This run uses the IHP SG13G2 PDK with a modified .lib file. The gates' delay, capacitance and power values were changed, so the results differ from those of the original IHP SG13G2. The other PDK files (.lef, .gds, wire RC) are unchanged.

`config.mk`:
```
export PLATFORM = ihp-sg13g2
export DESIGN_NAME = hazard_bubble_unit
export DESIGN_NICKNAME = d
export VERILOG_FILES = /design/src/rtl/hazard_bubble_unit.sv
export SDC_FILE = /design/constraint.sdc
export NUM_CORES = 1
export LEC_CHECK = 0
export BUFFER_PORTS_ARGS = -buffer_cell sg13g2_buf_2
export CAP_MARGIN = 10
export CORE_AREA = 18 18 85 154
export CTS_BUF_LIST = sg13g2_buf_2 sg13g2_buf_4 sg13g2_buf_8
export DETAILED_ROUTE_END_ITERATION = 10
export DIE_AREA = 0 0 103 172
export LIB_FILES = /design/modified/sg13g2_stdcell_typ_1p20V_25C.lib
export PLACE_DENSITY = 0.75
export SETUP_SLACK_MARGIN = 0.2
export SLEW_MARGIN = 20
export SYNTH_ARGS = -nofsm -noshare
export SYNTH_HDL_FRONTEND = slang
export SYNTH_SLANG_ARGS = --single-unit
```
`constraint.sdc`:
```
create_clock -name clk -period 1.96 [get_ports clk]
set_input_delay 0.392 -clock clk [delete_from_list [all_inputs] [get_ports clk]]
set_output_delay 0.392 -clock clk [all_outputs]
set_load 0.02 [all_outputs]
```
`src/rtl/hazard_bubble_unit.sv`:
```
// Load-use hazard detector and bubble inserter between ID and the ID/EX register.
// Tracks in-flight loads for LOAD_LAT cycles and stalls PC/IF-ID on a dependent read.
module hazard_bubble_unit #(
   parameter int CTRL_W   = 16,
   parameter int REG_AW   = 5,
   parameter int LOAD_LAT = 1,
   parameter int STAT_W   = 16
) (
   input  logic              clk,
   input  logic              reset,
   input  logic              valid_d,
   input  logic [CTRL_W-1:0] ctrl_d,
   input  logic [REG_AW-1:0] rs_d,
   input  logic [REG_AW-1:0] rt_d,
   input  logic              uses_rs_d,
   input  logic              uses_rt_d,
   input  logic              is_load_d,
   input  logic [REG_AW-1:0] rw_d,
   input  logic              flush,
   input  logic              hold,
   output logic [CTRL_W-1:0] ctrl_e,
   output logic [REG_AW-1:0] rw_e,
   output logic              is_load_e,
   output logic              stall_f,
   output logic              bubble,
   output logic [STAT_W-1:0] bubble_cnt
);

   // Entry 0 doubles as the ID/EX destination/load flags; older entries are loads further down.
   logic [LOAD_LAT-1:0] pend_v;
   logic [REG_AW-1:0]   pend_rw [LOAD_LAT];
   logic [CTRL_W-1:0]   ctrl_q;
   logic                haz;
   logic                kill;

   always_comb begin
      haz = 1'b0;
      for (int unsigned i = 0; i < LOAD_LAT; i++) begin
         // Register 0 is hard-wired, so a load targeting it never blocks anyone.
         if (pend_v[i] && (pend_rw[i] != '0) &&
             ((uses_rs_d && (rs_d == pend_rw[i])) || (uses_rt_d && (rt_d == pend_rw[i]))))
            haz = 1'b1;
      end
      haz = haz & valid_d;
   end

   assign kill    = flush | haz | ~valid_d;
   assign stall_f = reset & (hold | (haz & ~flush));
   assign bubble  = reset & haz & ~flush & ~hold;

   always_ff @(posedge clk or negedge reset) begin
      if (!reset) begin
         ctrl_q     <= '0;
         pend_v     <= '0;
         bubble_cnt <= '0;
         for (int unsigned i = 0; i < LOAD_LAT; i++)
            pend_rw[i] <= '0;
      end else if (!hold) begin
         for (int unsigned i = 1; i < LOAD_LAT; i++) begin
            pend_v[i]  <= pend_v[i-1];
            pend_rw[i] <= pend_rw[i-1];
         end
         if (kill) begin
            ctrl_q     <= '0;
            pend_v[0]  <= 1'b0;
            pend_rw[0] <= '0;
         end else begin
            ctrl_q     <= ctrl_d;
            pend_v[0]  <= is_load_d;
            pend_rw[0] <= rw_d;
         end
         if (bubble && (bubble_cnt != '1))
            bubble_cnt <= bubble_cnt + 1'b1;
      end
   end

   assign ctrl_e    = ctrl_q;
   assign rw_e      = pend_rw[0];
   assign is_load_e = pend_v[0];

endmodule

```
`ihp-sg13g2_excerpts/config.mk`:
```
# Some lines of ihp-sg13g2/config.mk
# A value set with ?= is a default, which the design's own settings replace.
export DONT_USE_CELLS += \
sg13g2_lgcp_1 \
sg13g2_sighold \
sg13g2_slgcp_1 \
sg13g2_dfrbp_2
export CORE_MARGIN ?= 17.5
export PLACE_DENSITY ?= 0.65
export MIN_ROUTING_LAYER    ?= Metal2
export MAX_ROUTING_LAYER    ?= Metal5
```
`ihp-sg13g2_excerpts/tech.lef`:
```
# Some lines of ihp-sg13g2/lef/sg13g2_tech.lef
LAYER Metal1
  TYPE ROUTING ;
  DIRECTION HORIZONTAL ;
  PITCH 0.42 ;
  WIDTH 0.16 ;
END Metal1
LAYER Metal2
  TYPE ROUTING ;
  DIRECTION VERTICAL ;
  PITCH 0.48 ;
  WIDTH 0.20 ;
END Metal2
LAYER Metal3
  TYPE ROUTING ;
  DIRECTION HORIZONTAL ;
  PITCH 0.42 ;
  WIDTH 0.20 ;
END Metal3
LAYER Metal4
  TYPE ROUTING ;
  DIRECTION VERTICAL ;
  PITCH 0.48 ;
  WIDTH 0.20 ;
END Metal4
LAYER Metal5
  TYPE ROUTING ;
  DIRECTION HORIZONTAL ;
  PITCH 0.42 ;
  WIDTH 0.20 ;
END Metal5
# Some lines of ihp-sg13g2/lef/sg13g2_stdcell.lef
SITE CoreSite
  CLASS CORE ;
  SIZE 0.48 BY 3.78 ;
END CoreSite
```
`ihp-sg13g2_excerpts/setRC.tcl`:
```
# Some lines of ihp-sg13g2/setRC.tcl
# kohm/um and pF/um, for estimates until the routed wires are extracted.
set_layer_rc -layer Metal2 -resistance 2.53519E-03 -capacitance 1.69121E-04
set_layer_rc -layer Metal3 -resistance 1.54329E-03 -capacitance 1.82832E-04
set_layer_rc -layer Metal4 -resistance 6.31424E-04 -capacitance 1.66454E-04
set_layer_rc -layer Metal5 -resistance 6.84051E-04 -capacitance 8.57431E-05
set_wire_rc -signal -resistance 2.07259E-03 -capacitance 1.73072E-04
set_wire_rc -clock -resistance 2.48603E-03 -capacitance 1.44812E-04
```
`ihp-sg13g2_excerpts/modified/cells.lib`:
```
/* modified .lib (not the original values) */
/* An excerpt, not the whole library; the values are the modified ones that the flow read. It holds,
   for a selection of cell families, the type with the most instances after synthesis of the first
   run. Some cells of the worst setup path after layout of the first run are included. Delay tables
   are given for some arcs of that path, cut to the rows and columns near its slews and loads. Of an
   arc's conditions, only those that set its delay on the path are kept. The other tables are
   samples, cut to their first index points. Everything else is left out. */
/* /design/modified/sg13g2_stdcell_typ_1p20V_25C.lib (modified) */
library (sg13g2_stdcell_typ_1p20V_25C) {
  delay_model : table_lookup;
  capacitive_load_unit (1,pf);
  leakage_power_unit : "1pW";
  time_unit : "1ns";
  voltage_unit : "1V";
  input_threshold_pct_fall : 50;
  input_threshold_pct_rise : 50;
  nom_voltage : 1.2;
  output_threshold_pct_fall : 50;
  output_threshold_pct_rise : 50;
  slew_lower_threshold_pct_fall : 20;
  slew_lower_threshold_pct_rise : 20;
  slew_upper_threshold_pct_fall : 80;
  slew_upper_threshold_pct_rise : 80;
  power_lut_template (POWER_7x7ds1) {
    variable_1 : input_transition_time;
    variable_2 : total_output_net_capacitance;
  }
  lu_table_template (TIMING_DELAY_7x7ds1) {
    variable_1 : input_net_transition;
    variable_2 : total_output_net_capacitance;
  }
  power_lut_template (passive_POWER_7x1ds1) {
    variable_1 : input_transition_time;
  }
  cell (sg13g2_a21o_1) {
    area : 12.7008;
    cell_leakage_power : 58.5695;
    pin (X) {
      direction : "output";
      function : "((A1*A2)+B1)";
      timing () {
        related_pin : "A1";
        timing_sense : positive_unate;
        timing_type : combinational;
        when : "!B1";
        cell_rise (TIMING_DELAY_7x7ds1) {
          index_1 ("0.0186, 0.0966");
          index_2 ("0.001, 0.0234, 0.039");
          values ( \
            "0.0783456, 0.146916, 0.189609", \
            "0.113144, 0.181835, 0.224507" \
          );
        }
      }
    }
    pin (A1) {
      direction : "input";
      capacitance : 0.00255453;
    }
    pin (A2) {
      direction : "input";
      capacitance : 0.0026389;
    }
    pin (B1) {
      direction : "input";
      capacitance : 0.00247373;
    }
  }
  cell (sg13g2_a22oi_1) {
    area : 10.8486;
    pin (Y) {
      direction : "output";
      function : "!((A1*A2)+(B1*B2))";
      timing () {
        related_pin : "A1";
        timing_sense : negative_unate;
        timing_type : combinational;
        when : "(A2 * B1)";
        cell_fall (TIMING_DELAY_7x7ds1) {
          index_1 ("0.0966, 0.174");
          index_2 ("0.001, 0.0234, 0.039");
          values ( \
            "0.0738036, 0.176258, 0.238917", \
            "0.0935727, 0.212545, 0.278359" \
          );
        }
      }
    }
    pin (A1) {
      direction : "input";
      capacitance : 0.00291739;
    }
    pin (A2) {
      direction : "input";
      capacitance : 0.00290995;
    }
    pin (B1) {
      direction : "input";
      capacitance : 0.0028556;
    }
    pin (B2) {
      direction : "input";
      capacitance : 0.00283447;
    }
  }
  cell (sg13g2_and2_1) {
    area : 9.072;
    cell_leakage_power : 74.3094;
    pin (X) {
      direction : "output";
      function : "(A*B)";
      timing () {
        related_pin : "A";
        timing_sense : positive_unate;
        timing_type : combinational;
        cell_rise (TIMING_DELAY_7x7ds1) {
          index_1 ("0.0186, 0.0966, 0.174");
          index_2 ("0.001, 0.0234, 0.039");
          values ( \
            "0.0755791, 0.153993, 0.203815", \
            "0.112275, 0.191799, 0.241534", \
            "0.136357, 0.216822, 0.266815" \
          );
        }
      }
    }
    pin (A) {
      direction : "input";
      capacitance : 0.00226288;
    }
    pin (B) {
      direction : "input";
      capacitance : 0.00225715;
    }
  }
  cell (sg13g2_buf_1) {
    area : 7.2576;
    cell_leakage_power : 37.5078;
    pin (X) {
      direction : "output";
      function : "A";
    }
    pin (A) {
      direction : "input";
      capacitance : 0.00176544;
    }
  }
  cell (sg13g2_buf_8) {
    area : 23.5872;
    pin (X) {
      direction : "output";
      function : "A";
      timing () {
        related_pin : "A";
        timing_sense : positive_unate;
        timing_type : combinational;
        cell_rise (TIMING_DELAY_7x7ds1) {
          index_1 ("0.0186, 0.0966");
          index_2 ("0.001, 0.1872");
          values ( \
            "0.0558704, 0.128711", \
            "0.0936785, 0.167695" \
          );
        }
      }
    }
    pin (A) {
      direction : "input";
      capacitance : 0.00668131;
    }
  }
  cell (sg13g2_dfrbpq_1) {
    area : 48.9888;
    cell_leakage_power : 296.099;
    pin (Q) {
      direction : "output";
      function : "IQ";
    }
    pin (CLK) {
      direction : "input";
      capacitance : 0.00235423;
      internal_power () {
        rise_power (passive_POWER_7x1ds1) {
          index_1 ("0.0186, 0.0966, 0.174");
          values ( \
            "0.00950025, 0.00916803, 0.00919073" \
          );
        }
      }
    }
    pin (D) {
      direction : "input";
      capacitance : 0.00120668;
    }
    pin (RESET_B) {
      direction : "input";
      capacitance : 0.00432366;
    }
    ff (IQ,IQN) {
      clear : "RESET_B'";
      clocked_on : "CLK";
      next_state : "D";
    }
  }
  cell (sg13g2_dfrbpq_2) {
    area : 50.8032;
    pin (Q) {
      direction : "output";
      function : "IQ";
      timing () {
        related_pin : "CLK";
        timing_sense : non_unate;
        timing_type : rising_edge;
        cell_fall (TIMING_DELAY_7x7ds1) {
          index_1 ("0.0186, 0.0966");
          index_2 ("0.001, 0.0468");
          values ( \
            "0.216835, 0.29792", \
            "0.265685, 0.346676" \
          );
        }
      }
    }
    pin (CLK) {
      direction : "input";
      capacitance : 0.0023622;
    }
    pin (D) {
      direction : "input";
      capacitance : 0.00120979;
    }
    pin (RESET_B) {
      direction : "input";
      capacitance : 0.00436111;
    }
    ff (IQ,IQN) {
      clear : "RESET_B'";
      clocked_on : "CLK";
      next_state : "D";
    }
  }
  cell (sg13g2_inv_1) {
    area : 5.4432;
    cell_leakage_power : 43.4722;
    pin (Y) {
      direction : "output";
      function : "!(A)";
      timing () {
        related_pin : "A";
        timing_sense : negative_unate;
        timing_type : combinational;
        cell_rise (TIMING_DELAY_7x7ds1) {
          index_1 ("0.0186, 0.0966, 0.174");
          index_2 ("0.001, 0.0234");
          values ( \
            "0.0185082, 0.0764072", \
            "0.0358501, 0.114641", \
            "0.0445134, 0.144927" \
          );
        }
      }
    }
    pin (A) {
      direction : "input";
      capacitance : 0.00283878;
    }
  }
  cell (sg13g2_mux2_1) {
    area : 18.144;
    cell_leakage_power : 145.34;
    pin (X) {
      direction : "output";
      function : "(!S*A0)+(S*A1)";
      timing () {
        related_pin : "A0";
        timing_sense : positive_unate;
        timing_type : combinational;
        cell_rise (TIMING_DELAY_7x7ds1) {
          index_1 ("0.0186, 0.0966, 0.174");
          index_2 ("0.001, 0.0234, 0.039");
          values ( \
            "0.136084, 0.257728, 0.334189", \
            "0.197257, 0.319473, 0.3961", \
            "0.238884, 0.362638, 0.439512" \
          );
        }
      }
    }
    pin (A0) {
      direction : "input";
      capacitance : 0.00233566;
    }
    pin (A1) {
      direction : "input";
      capacitance : 0.00242307;
    }
    pin (S) {
      direction : "input";
      capacitance : 0.00424226;
    }
  }
  cell (sg13g2_nand2_1) {
    area : 7.2576;
    cell_leakage_power : 40.6228;
    pin (Y) {
      direction : "output";
      function : "!(A*B)";
      timing () {
        related_pin : "A";
        timing_sense : negative_unate;
        timing_type : combinational;
        cell_rise (TIMING_DELAY_7x7ds1) {
          index_1 ("0.0186, 0.0966");
          index_2 ("0.001, 0.0234");
          values ( \
            "0.0286247, 0.109444", \
            "0.0550691, 0.163186" \
          );
        }
      }
      internal_power () {
        related_pin : "B";
        rise_power (POWER_7x7ds1) {
          index_1 ("0.0186, 0.0966, 0.174");
          index_2 ("0.001, 0.0234");
          values ( \
            "0.00193733, 0.00208386", \
            "0.00178582, 0.00194866", \
            "0.00190137, 0.00188742" \
          );
        }
      }
    }
    pin (A) {
      direction : "input";
      capacitance : 0.00271277;
    }
    pin (B) {
      direction : "input";
      capacitance : 0.00279943;
    }
  }
  cell (sg13g2_nor2_2) {
    area : 10.8864;
    pin (Y) {
      direction : "output";
      function : "!(A+B)";
      timing () {
        related_pin : "B";
        timing_sense : negative_unate;
        timing_type : combinational;
        cell_rise (TIMING_DELAY_7x7ds1) {
          index_1 ("0.0186, 0.0966");
          index_2 ("0.001, 0.0234");
          values ( \
            "0.028576, 0.0913718", \
            "0.0474581, 0.122583" \
          );
        }
      }
    }
    pin (A) {
      direction : "input";
      capacitance : 0.00626759;
    }
    pin (B) {
      direction : "input";
      capacitance : 0.00605267;
    }
  }
  cell (sg13g2_nor4_1) {
    area : 10.8864;
    cell_leakage_power : 49.8809;
    pin (Y) {
      direction : "output";
      function : "!(A+B+C+D)";
    }
    pin (A) {
      direction : "input";
      capacitance : 0.00322569;
    }
    pin (B) {
      direction : "input";
      capacitance : 0.00324324;
    }
    pin (C) {
      direction : "input";
      capacitance : 0.00321012;
    }
    pin (D) {
      direction : "input";
      capacitance : 0.0030592;
    }
  }
  cell (sg13g2_o21ai_1) {
    area : 9.072;
    cell_leakage_power : 45.5904;
    pin (Y) {
      direction : "output";
      function : "!((A1+A2)*B1)";
      timing () {
        related_pin : "A1";
        timing_sense : negative_unate;
        timing_type : combinational;
        cell_rise (TIMING_DELAY_7x7ds1) {
          index_1 ("0.0186, 0.0966, 0.174");
          index_2 ("0.001, 0.0234");
          values ( \
            "0.0735256, 0.24599", \
            "0.104883, 0.281635", \
            "0.125272, 0.312142" \
          );
        }
      }
    }
    pin (A1) {
      direction : "input";
      capacitance : 0.00296696;
    }
    pin (A2) {
      direction : "input";
      capacitance : 0.00293973;
    }
    pin (B1) {
      direction : "input";
      capacitance : 0.00282447;
    }
  }
  cell (sg13g2_or3_1) {
    area : 12.7008;
    cell_leakage_power : 45.1115;
    pin (X) {
      direction : "output";
      function : "(A+B+C)";
      timing () {
        related_pin : "A";
        timing_sense : positive_unate;
        timing_type : combinational;
        cell_rise (TIMING_DELAY_7x7ds1) {
          index_1 ("0.0186, 0.0966, 0.174");
          index_2 ("0.001, 0.0234");
          values ( \
            "0.0942523, 0.193008", \
            "0.153945, 0.253276", \
            "0.194529, 0.295454" \
          );
        }
      }
    }
    pin (A) {
      direction : "input";
      capacitance : 0.00217915;
    }
    pin (B) {
      direction : "input";
      capacitance : 0.00212321;
    }
    pin (C) {
      direction : "input";
      capacitance : 0.00201859;
    }
  }
  cell (sg13g2_xor2_1) {
    area : 14.5152;
    cell_leakage_power : 75.775;
    pin (X) {
      direction : "output";
      function : "(A^B)";
      timing () {
        related_pin : "B";
        timing_sense : positive_unate;
        timing_type : combinational;
        when : "!A";
        cell_fall (TIMING_DELAY_7x7ds1) {
          index_1 ("0.0186, 0.0966");
          index_2 ("0.001, 0.0234, 0.039");
          values ( \
            "0.13764, 0.241189, 0.301014", \
            "0.190703, 0.296708, 0.357044" \
          );
        }
      }
      internal_power () {
        related_pin : "B";
        rise_power (POWER_7x7ds1) {
          index_1 ("0.0186, 0.0966");
          index_2 ("0.001, 0.0234, 0.039");
          values ( \
            "0.00586302, 0.00551756, 0.00533895", \
            "0.00528805, 0.00524224, 0.00512685" \
          );
        }
      }
    }
    pin (A) {
      direction : "input";
      capacitance : 0.00448131;
    }
    pin (B) {
      direction : "input";
      capacitance : 0.00400578;
    }
  }
}
```
Results with the modified .lib:
# Yosys cells after proc, flatten, opt, wreduce, memory -nomap -nowiden
# Index checks and enable logic that the tools add are counted.
[totals]
reg_bits = 38
out_inout_bits = 40
word_cells = 32
input_bits = 39
[classes]
bitwise_logic = 12
reduce_logical = 8
n_eq_ne = 3
muxes = 4
addsub = 1
[ops]
columns = ["operator", "n"]
rows = [
  ["16-bit by 1-bit adder with 16-bit output (second input constant)", 1],
  ["16-bit two-way mux", 1],
  ["16-bit != test (second input constant)", 1],
  ["5-bit == test", 2],
  ["1-bit AND", 6],
  ["1-bit logical AND", 5],
  ["5-bit two-way mux", 1],
  ["5-bit nonzero test", 1],
  ["1-bit inverter", 3],
  ["1-bit bitwise OR", 3],
  ["1-bit two-way mux", 2],
  ["2-bit AND reduction", 1],
  ["1-bit logical OR", 1],
]

# Logic depth before layout (Yosys ltp)
# Gate-level depths: netlist of the first run.
[logic_depth]
word_depth = 11
depth_mapped = 8
ltp_nobuf = 5

# Least setup slack after synthesis of the first run
# Ideal clock, no wire load.
[synth_path]
path_type = "input -> output"
startpoint = "input rs_d[1]"
endpoint = "output stall_f"
arrival_time_ns = 1.220
path_buffers = 1
stages = 6
required_time_ns = 1.568
path_slack_ns = 0.348
path_cell_list = "xor2_1 -> nor4_1 -> a22oi_1 -> buf_1 -> nor2_1 -> a21o_1"
[synth_between]
elab_chain_cells = 9
[synth_lines]
columns = ["item", "line_no", "text"]
rows = [
  ["start: declaration", "13", "input logic [REG_AW-1:0] rs_d,"],
  ["5-bit == test", "41", "((uses_rs_d && (rs_d == pend_rw[i])) || (uses_rt_d && (rt_d == pend_rw[i]))))"],
  ["1-bit logical AND", "41", ""],
  ["1-bit logical OR", "41", ""],
  ["1-bit logical AND", "40", "if (pend_v[i] && (pend_rw[i] != '0) &&"],
  ["1-bit two-way mux", "40", ""],
  ["1-bit AND", "44", "haz = haz & valid_d;"],
  ["1-bit AND", "48", "assign stall_f = reset & (hold | (haz & ~flush));"],
  ["1-bit bitwise OR", "48", ""],
  ["1-bit AND", "48", ""],
  ["end: declaration", "24", "output logic stall_f,"],
]
# No other way between the ends.

# Worst setup path in the final report of the first run
[layout_path]
startpoint = "register pend_rw, in the netlist rw_e[4]"
endpoint = "output stall_f"
[layout_between]
elab_chain_cells = 9
word_cells_on_any_way = 13
classes_between = "eq/ne (2); mux (1); bitwise (4); reduce/logical (6)"
[layout_lines]
columns = ["item", "line_no", "text"]
rows = [
  ["start: declaration", "31", "logic [REG_AW-1:0] pend_rw [LOAD_LAT];"],
  ["start signal: indexed assignment", "61", "pend_rw[i] <= pend_rw[i-1];"],
  ["5-bit == test", "41", ""],
  ["1-bit logical AND", "41", ""],
  ["1-bit logical OR", "41", ""],
  ["1-bit logical AND *", "40", ""],
  ["1-bit two-way mux *", "40", ""],
  ["1-bit AND *", "44", ""],
  ["1-bit AND *", "48", ""],
  ["1-bit bitwise OR *", "48", ""],
  ["1-bit AND *", "48", ""],
]
# Mark *: on every way between the ends. The rest lies on a longest branch, timed or not.

# Use of the excerpt's cells after synthesis of the first run
[synth_cells_by_type]
columns = ["lib_cell", "n", "total_area_um2"]
rows = [
  ["nand2_1", 50, 362.9],
  ["dfrbpq_1", 38, 1861.6],
  ["o21ai_1", 25, 226.8],
  ["xor2_1", 16, 232.2],
  ["nor4_1", 13, 141.5],
  ["buf_1", 9, 65.3],
  ["a21o_1", 4, 50.8],
  ["and2_1", 4, 36.3],
  ["inv_1", 4, 21.8],
  ["mux2_1", 3, 54.4],
  ["or3_1", 2, 25.4],
  ["buf_8", 1, 23.6],
  ["a22oi_1", 1, 10.8],
  ["types not in the excerpt (11)", 35, 355.6],
  ["all cells", 205, 3469.1],
]

# Slew, load and delay along the final worst setup path of the first run
# With extracted wires. A load is pins plus wire; the timer also models wire resistance, so a delay can differ from the table's value at that load.
[layout_launch]
path_type = "register -> output"
launch_clk_at_ns = 0.2157
[layout_path_arcs]
columns = ["lib_cell", "arc", "edges", "input_wire_delay_ns", "input_slew_ns", "fanout", "load_cap_pF", "arc_delay_ns", "t_out_ns"]
rows = [
  ["dfrbpq_2", "CLK to Q", "rise to fall", 0.0000, 0.0370, 4, 0.0242, 0.2692, 0.4848],
  ["xor2_1", "B to X", "fall to fall", 0.0006, 0.0645, 1, 0.0040, 0.1830, 0.6684],
  ["nor4_1", "A to Y", "fall to rise", 0.0000, 0.0914, 1, 0.0049, 0.1708, 0.8393],
  ["a22oi_1", "A1 to Y", "rise to fall", 0.0000, 0.1366, 2, 0.0090, 0.1236, 0.9629],
  ["buf_2", "A to X", "fall to fall", 0.0001, 0.0890, 2, 0.0104, 0.1066, 1.0696],
  ["nor2_2", "B to Y", "fall to rise", 0.0002, 0.0305, 2, 0.0112, 0.0609, 1.1306],
  ["a21o_1", "A1 to X", "rise to rise", 0.0002, 0.0582, 1, 0.0077, 0.1166, 1.2474],
  ["buf_8", "A to X", "rise to rise", 0.0001, 0.0440, 1, 0.0250, 0.0776, 1.3250],
]
[layout_capture]
arrival_time_ns = 1.3254
required_time_ns = 1.5680
path_slack_ns = 0.2426

Results with the modified .lib:
==> flow_summary.yaml, run 1 <==
clock_tree:
  worstSkewPairLatency_ns: 0.22
  holdBufCountCts: 0
  h-tree-depth: 3
  cts_tree: "built"
  clk_path_buf_depth: 2
  numCtsBuffers: 9
  clkSlewWorstSetupHoldPaths_ns: 0.04
  ctsRootBufferMaster: "buf_4"
  cts.sinks: 38
setup_path:
  critical_path_peak_fanout: 4
  worst_ep_required_time_ns: 1.57
  rr_worst_depth: 8
  critPathLaunchType: "register"
  worstSetupEndpointType: "primary output"
  cp.arrival_ns: 1.33
  path_class: "reg -> out"
cells_and_area:
  fill_cells: 530
  fin_nets: 351
  layout_common_cells: "buf_2, nand2_1, dfrbpq_1"
  diodes: 0
  area_growth_pct: 29.9
  final_util: 0.510
  drive_gt1_frac: 0.317
  final_cells: 312
  final_common_cell: "buf_2"
timing:
  rsz0062_at_grt: "yes"
  min_period_ns: 1.72
  finalCritPeriodShare: 0.876
  fmax_mhz: 582
  finalHoldViolCount: 0
  drv_slew: 0
  drv_fanout: 0
  relSlewSlack: 0.918
  setup_ws_ns: 0.243
  finClkSkew_ns: 0.00538
  tns_ns: 0
  setup_viol: 0
  tightest_slew_ns: 0.205
route:
  drc: 0
  drtAntennaViolNets: 0
  wire_per_inst_um: 24.9
  vias: 1732
  via_per_inst: 5.55
  dr.pass1.iters: 5
  drt-total-wl_um: 7770
  drt_iter0_markers: 76
global_routing:
  antenna_found_initial: 0
  grt_max_degree: 9
  grtUsagemetal4: 0.00509
  use_metal3: 0.0818
  grt_pass1_vias: 1744
  metal2_usage: 0.191
  grt_overflow: 0
  grt_busiest_layer: "Metal2"
  grt_pass1_wl_um: 11900
  grt.total_usage: 0.0652
flow_run:
  max_cap_violations: 0
die:
  fp.dieH_um: 172
  core.rowCount: 35
  fp.dieW_um: 103
  ioPinCount: 79
  core_mm2: 0.00883
  dieArea_mm2: 0.0177
  initial_core_util: 0.393
  taps: 0
placed_design:
  pre_cts_ws_ns: 0.0859
  dp_hpwl_um: 6310
  placed_cells: 293
  gp_congestion: 0.523
  io_buffers: 78
logic_synthesis:
  synth_area_per_cell_um2: 16.9
  syn_inst: 205
  synthesis.area_mm2: 0.00347
  syn_nets: 244
  ys.warnings.count: 1
  yosys.area.top_type: "dfrbpq_1"
  synth_top_area_frac: 0.537
  synth_cell_types: 24
  synth_seq_cells: 38
  synthTopCellsByArea: "dfrbpq_1, nand2_1, xor2_1"
  ys_seq_area_frac: 0.537
hold_path:
  hold_depth: 3
  hold_path.class: "in -> reg"
power_and_ir_drop:
  power_density_mw_per_mm2: 292
  seq_power_share: 0.707
  p_leak_nw: 114
  p_int_w: 0.00109
  swShare: 0.172
  pwr-share-clk: 0.212
  finalPower_w: 0.00131
  p_sw_w: 0.000226
  comb_power_share: 0.081
  ir_worst_vdd_uv: 3170
outcome:
  status: "completed"
## path summary, 6_finish.rpt
| check | slack [ns] | endpoint | from |
|---|---|---|---|
| max | 0.24 | stall_f | rw_e[4] |
| min | 0.36 | ctrl_e[9] | ctrl_d[9] |
| max reg2reg | 0.31 | bubble_cnt[7] | rw_e[4] |
| min reg2reg | 0.37 | ctrl_e[9] | ctrl_e[9] |
| max in group asynchronous | 0.86 | rw_e[0] | reset |
| min in group asynchronous | 0.44 | ctrl_e[6] | reset |
## metal layers
metal	wire length, um	vias to the layer above
Metal1	-	945
Metal2	4640	746
Metal3	2800	41
Metal4	320	0
Metal5	0	-
## cells by family after synthesis
group | after synthesis | synth area share
AND/OR/NAND/NOR | 95 | 0.236
buffers and inverters | 17 | 0.0397
multiplexers | 3 | 0.0157
flip-flops | 38 | 0.537
AO/OA/AOI/OAI | 32 | 0.0884
XOR/XNOR | 20 | 0.0837
## cell type report
| class | instances | area [um2] | area share |
|---|---|---|---|
| inverters | 4 | 21.8 | 0.00483 |
| multi-input cells | 150 | 1490 | 0.331 |
| clock inverters | 2 | 10.9 | 0.00242 |
| clock buffers | 9 | 131 | 0.0290 |
| flip-flops and latches | 38 | 1870 | 0.415 |
| repair buffers | 109 | 983 | 0.218 |
## power by group through the flow
stage / clock [W] / sequential, W / combinational (W)
2_1_floorplan: 0 / 0.000951 / 0.0000319
3_3_place_gp: 0 / 0.000938 / 0.0000988
3_5_place_dp: 0 / 0.000938 / 0.000102
4_1_cts: 0.000289 / 0.000929 / 0.000105
5_1_grt: 0.000319 / 0.000931 / 0.000118
6_report: 0.000278 / 0.000929 / 0.000107
## worst max-delay path, stage by stage, from the launching register on
cell and delay, ns:
dfrbpq_2 0.27, xor2_1 0.18, nor4_1 0.17, a22oi_1 0.12, buf_2 0.11, nor2_2 0.06, a21o_1 0.12, buf_8 0.08
## synth_stat cells
master    instances
mux2_1            3
nor2_1            5
nor3_1            5
a22oi_1           1
buf_2             3
xnor2_1           4
a21o_1            4
o21ai_1          25
nand3_1           7
nor4_1           13
buf_1             9
and2_1            4
a21oi_1           2
inv_1             4
nand2_1          50
nand2b_1          1
dfrbpq_1         38
buf_8             1
nor2b_1           1
or3_1             2
nand4_1           3
and4_1            3
xor2_1           16
and3_1            1
## state kept, by name (all words and copies together), names as in the netlist
name,flops
ctrl_e,16
rw_e,5
bubble_cnt,16
is_load_e,1
## stage by stage
| step | instance area (um2) | hold WS (ns) |
|---|---|---|
| 2_1_floorplan | 3470 | 0.407 |
| 3_3_place_gp | 4230 | 0.350 |
| 3_5_place_dp | 4230 | 0.357 |
| 4_1_cts | 4430 | 0.345 |
| 5_1_grt | 4510 | 0.343 |
| 6_report | 4510 | 0.358 |
## what timing repair did
item                       in CTS  in global routing
hold endpoints to repair        0                  0
setup endpoints to repair       3                  8
setup buffers                   6                  2
pin swaps                       3                  6
gates resized for setup         7                  8
Note: power is estimated with default switching activity, not from simulation.
==> run 2: changes to the inputs <==
--- a/config.mk
+++ b/config.mk
@@ -7,12 +7,13 @@
 export LEC_CHECK = 0
 export BUFFER_PORTS_ARGS = -buffer_cell sg13g2_buf_2
 export CAP_MARGIN = 10
-export CORE_AREA = 18 18 85 154
+export CORE_AREA = 18 18 113 116
 export CTS_BUF_LIST = sg13g2_buf_2 sg13g2_buf_4 sg13g2_buf_8
+export CTS_CLUSTER_SIZE = 7
 export DETAILED_ROUTE_END_ITERATION = 10
-export DIE_AREA = 0 0 103 172
+export DIE_AREA = 0 0 131 134
 export LIB_FILES = /design/modified/sg13g2_stdcell_typ_1p20V_25C.lib
-export PLACE_DENSITY = 0.75
+export PLACE_DENSITY = 0.74
 export SETUP_SLACK_MARGIN = 0.2
 export SLEW_MARGIN = 20
 export SYNTH_ARGS = -nofsm -noshare
Results with the modified .lib:
==> flow_summary.yaml, run 2 (synthesis results as in run 1) <==
cells_and_area:
  diodes: 0
  area_growth_pct: 30.3
  drive_gt1_frac: 0.329
  final_common_cell: "buf_2"
  ff_latch_area_mm2: 0.00187
  fill_cells: 540
  multi_input_area_mm2: 0.00149
  design_area_mm2: 0.00452
  fin_nets: 352
  layout_common_cells: "buf_2, nand2_1, dfrbpq_1"
timing:
  finalCritPeriodShare: 0.856
  drv_fanout: 0
  setup_viol: 0
  drv_slew: 0
  tns_ns: 0
  hold_slack_ns: 0.370
  rsz0062_at_grt: "yes"
  relSlewSlack: 0.841
  tightest_slew_ns: 0.398
  setup_ws_ns: 0.283
  min_period_ns: 1.68
  finClkSkew_ns: 0.00830
  fmax_mhz: 596
  finalHoldViolCount: 0
setup_path:
  cp.arrival_ns: 1.29
  critical_path_peak_fanout: 3
  critPathCapture: "stall_f"
  rr_worst_depth: 7
  worst_ep_required_time_ns: 1.57
  timing.rr.start: "rw_e[1]"
  critPathLaunchType: "register"
  reg2reg_setup_slack_ns: 0.33
  reg2reg_to: "bubble_cnt[9]"
  path_class: "reg -> out"
  critPathLaunch: "rw_e[1]"
  worstSetupEndpointType: "primary output"
route:
  vias: 1755
  wire_per_inst_um: 24.7
  drt-total-wl_um: 7730
  via_per_inst: 5.61
  drc: 0
  drtAntennaViolNets: 0
  metal3_length_um: 2990
  wl_metal4_um: 89
  dr.pass1.iters: 4
  drt_iter0_markers: 123
  wl_metal2_um: 4640
hold_path:
  hp-start: "ctrl_e[7]"
  hold_path.class: "reg -> reg"
  hold_depth: 2
global_routing:
  grt_overflow: 0
  grt.total_usage: 0.0619
  antenna_found_initial: 0
  grt_pass1_vias: 1773
  grt_pass1_wl_um: 11900
  grt_max_degree: 9
clock_tree:
  cts_tree: "built"
  cts.sinks: 38
  h-tree-depth: 3
  clkSlewWorstSetupHoldPaths_ns: 0.04
  worstSkewPairLatency_ns: 0.21
  clk_path_buf_depth: 2
  ctsRootBufferMaster: "buf_4"
  numCtsBuffers: 9
power_and_ir_drop:
  power_density_mw_per_mm2: 291
  ir_worst_vdd_uv: 7020
  p_leak_nw: 116
placed_design:
  dp_hpwl_um: 6200
  gp_congestion: 0.539
  io_buffers: 78
  placed_cell_area_mm2: 0.00422
  pre_cts_ws_ns: 0.0893
die:
  fp.dieH_um: 134
  initial_core_util: 0.388
  core.rowCount: 25
  fp.dieW_um: 131
  dieArea_mm2: 0.0176
  core_mm2: 0.00894
  ioPinCount: 79
  taps: 0
flow_run:
  max_cap_violations: 0
outcome:
  status: "completed"
run 2: cell types whose count changed in the layout (fill, tap and decap cells not counted), sizes merged:
| cell | previous run | this run |
|---|---|---|
| buf | 118 | 119 |
run 2: power by group:
group,total (W),switching [W],internal (W)
combinational,0.000109,0.0000644,0.0000448
sequential,0.000928,0.00000984,0.000918
clock,0.000277,0.000152,0.000125
run 2: area by class of cell:
type / instances / share of cell area
Sequential cell: 38 / 0.413
Multi-Input combinational cell: 150 / 0.330
Timing Repair Buffer: 110 / 0.221
Clock buffer: 9 / 0.0289
Inverter: 4 / 0.00482
Clock inverter: 2 / 0.00241
run 2: per-layer routing:
layer   vias up  global-route usage  share of wire
Metal5        -                   0              0
Metal4        0                   0          0.012
Metal2      783               0.176           0.60
Metal3       30              0.0853           0.39
Metal1      942                   -              -
run 2: critical path, stage by stage (launching register included):
cell and delay (ns):
dfrbpq_2 0.26, xor2_1 0.17, nor4_1 0.18, a22oi_1 0.13, buf_2 0.10, nor2_2 0.05
a21o_1 0.11, buf_8 0.08
run 2: per-stage QoR:
step,util,std cells,power [W]
2_1_floorplan,-,205,0.000983
3_3_place_gp,0.473,292,0.00104
3_5_place_dp,0.473,292,0.00104
4_1_cts,0.494,308,0.00132
5_1_grt,0.506,313,0.00137
6_report,0.506,313,0.00131
run 2: worst min-delay path by stage:
stage / endpoint / slack, ns
2_1_floorplan: bubble_cnt[6] / 0.41
3_3_place_gp: bubble_cnt[6] / 0.35
3_5_place_dp: ctrl_e[7] / 0.36
4_1_cts: ctrl_e[13] / 0.37
5_1_grt: ctrl_e[4] / 0.35
6_report: ctrl_e[7] / 0.37
run 2: repair_timing:
| item | CTS | global route |
|---|---|---|
| pin swaps | 2 | 8 |
| resized for setup | 6 | 11 |
| setup endpoints to repair | 3 | 11 |
| hold buffers | 0 | 0 |
| setup buffers | 5 | 5 |
==> run 3: changes to the inputs <==
--- a/config.mk
+++ b/config.mk
@@ -5,7 +5,7 @@
 export SDC_FILE = /design/constraint.sdc
 export NUM_CORES = 1
 export LEC_CHECK = 0
-export BUFFER_PORTS_ARGS = -buffer_cell sg13g2_buf_2
+export BUFFER_PORTS_ARGS = -buffer_cell sg13g2_buf_1
 export CAP_MARGIN = 10
 export CORE_AREA = 18 18 113 116
 export CTS_BUF_LIST = sg13g2_buf_2 sg13g2_buf_4 sg13g2_buf_8
@@ -13,7 +13,7 @@
 export DETAILED_ROUTE_END_ITERATION = 10
 export DIE_AREA = 0 0 131 134
 export LIB_FILES = /design/modified/sg13g2_stdcell_typ_1p20V_25C.lib
-export PLACE_DENSITY = 0.74
+export PLACE_DENSITY_LB_ADDON = 0.08
 export SETUP_SLACK_MARGIN = 0.2
 export SLEW_MARGIN = 20
 export SYNTH_ARGS = -nofsm -noshare
Results with the modified .lib:
==> flow_summary.yaml, run 3 (synthesis results as in run 1) <==
global_routing:
  grt_pass1_wl_um: 11600
  grt_pass1_vias: 1810
  grtUsagemetal4: 0
  antenna_found_initial: 0
  grt.total_usage: 0.0603
  grt_max_degree: 9
  grt_overflow: 0
  metal2_usage: 0.147
  use_metal3: 0.101
  grt_busiest_layer: "Metal2"
clock_tree:
  cts_tree: "built"
  numCtsBuffers: 9
  h-tree-depth: 3
  ctsRootBufferMaster: "buf_4"
  clkSlewWorstSetupHoldPaths_ns: 0.04
  holdBufCountCts: 0
  cts.sinks: 38
  worstSkewPairLatency_ns: 0.21
  clk_path_buf_depth: 2
die:
  initial_core_util: 0.388
  fp.dieH_um: 134
  core_mm2: 0.00894
  taps: 0
  ioPinCount: 79
  core.rowCount: 25
  dieArea_mm2: 0.0176
  fp.dieW_um: 131
placed_design:
  pre_cts_ws_ns: 0.147
  io_buffers: 78
  placed_cell_area_mm2: 0.00410
  placed_cells: 295
  dp_hpwl_um: 5990
  gp_congestion: 0.546
hold_path:
  hp-start: "bubble_cnt[6]"
  hold_path.class: "reg -> reg"
route:
  via_per_inst: 5.63
  wire_per_inst_um: 24.0
  drt_iter0_markers: 61
  drc: 0
  drtAntennaViolNets: 0
  dr.pass1.iters: 4
  drt-total-wl_um: 7570
  vias: 1778
cells_and_area:
  diodes: 0
  final_common_cell: "buf_1"
  fill_cells: 560
  area_growth_pct: 26.4
  fin_nets: 355
  drive_gt1_frac: 0.0665
  design_area_mm2: 0.00438
  layout_common_cells: "buf_1, nand2_1, dfrbpq_1"
  final_cells: 316
flow_run:
  max_cap_violations: 0
timing:
  finClkSkew_ns: 0.00391
  rsz0062_at_grt: "yes"
  tns_ns: 0
  fmax_mhz: 596
  setup_viol: 0
  drv_fanout: 0
  setup_ws_ns: 0.282
  tightest_slew_ns: 0.301
  finalCritPeriodShare: 0.856
  min_period_ns: 1.68
  drv_slew: 0
  relSlewSlack: 0.880
  finalHoldViolCount: 0
power_and_ir_drop:
  p_leak_nw: 116
  finalPower_w: 0.00131
  ir_worst_vdd_uv: 2500
  power_density_mw_per_mm2: 298
setup_path:
  critPathLaunch: "rw_e[4]"
  cp.arrival_ns: 1.29
  timing.rr.start: "rw_e[4]"
  path_class: "reg -> out"
  worst_ep_required_time_ns: 1.57
  critPathLaunchType: "register"
  worstSetupEndpointType: "primary output"
  critical_path_peak_fanout: 3
outcome:
  status: "completed"
## run 3: what timing repair did
action | 4_1_cts | 5_1_grt
setup endpoints to repair | 2 | 2
setup buffers | 2 | 8
pin swaps | 1 | 8
gates resized for setup | 9 | 7
## run 3: through the flow
stage	hold slack, ns	utilization
finish	0.365	0.491
global route	0.353	0.491
CTS	0.354	0.479
detailed placement	0.349	0.459
global placement	0.351	0.459
floorplan	0.407	-
## run 3: power by group
part	internal (W)	switching [W]	total, W
combinational	0.0000369	0.0000636	0.000100
sequential	0.000919	0.00000988	0.000928
clock	0.000125	0.000152	0.000277
## run 3: path summary, 6_finish.rpt
kind	end	slack [ns]	cells after the start
max	stall_f	0.28	7
min	bubble_cnt[6]	0.37	2
min reg2reg	bubble_cnt[6]	0.37	2
min in group asynchronous	ctrl_e[12]	0.58	2
max reg2reg	bubble_cnt[10]	0.31	8
max in group asynchronous	bubble_cnt[3]	0.73	5
## run 3: area by class of cell
type                            instances  area [um2]  area share
Inverter                                4        21.8     0.00497
Multi-Input combinational cell        150        1480       0.337
Sequential cell                        38        1870       0.427
Clock buffer                            9         131      0.0298
Clock inverter                          2        10.9     0.00248
Timing Repair Buffer                  113         873       0.199
## run 3: critical path: stages, from the launching register on
cell	delay, ns
dfrbpq_2	0.26
xor2_1	0.18
nor4_1	0.15
a22oi_1	0.13
buf_2	0.11
nor2_2	0.05
a21o_1	0.11
buf_8	0.08
## run 3: layer usage
layer / wire length (um) / part of all wire
Metal5: 0 / 0
Metal2: 3930 / 0.52
Metal3: 3570 / 0.47
Metal4: 70 / 0.0092
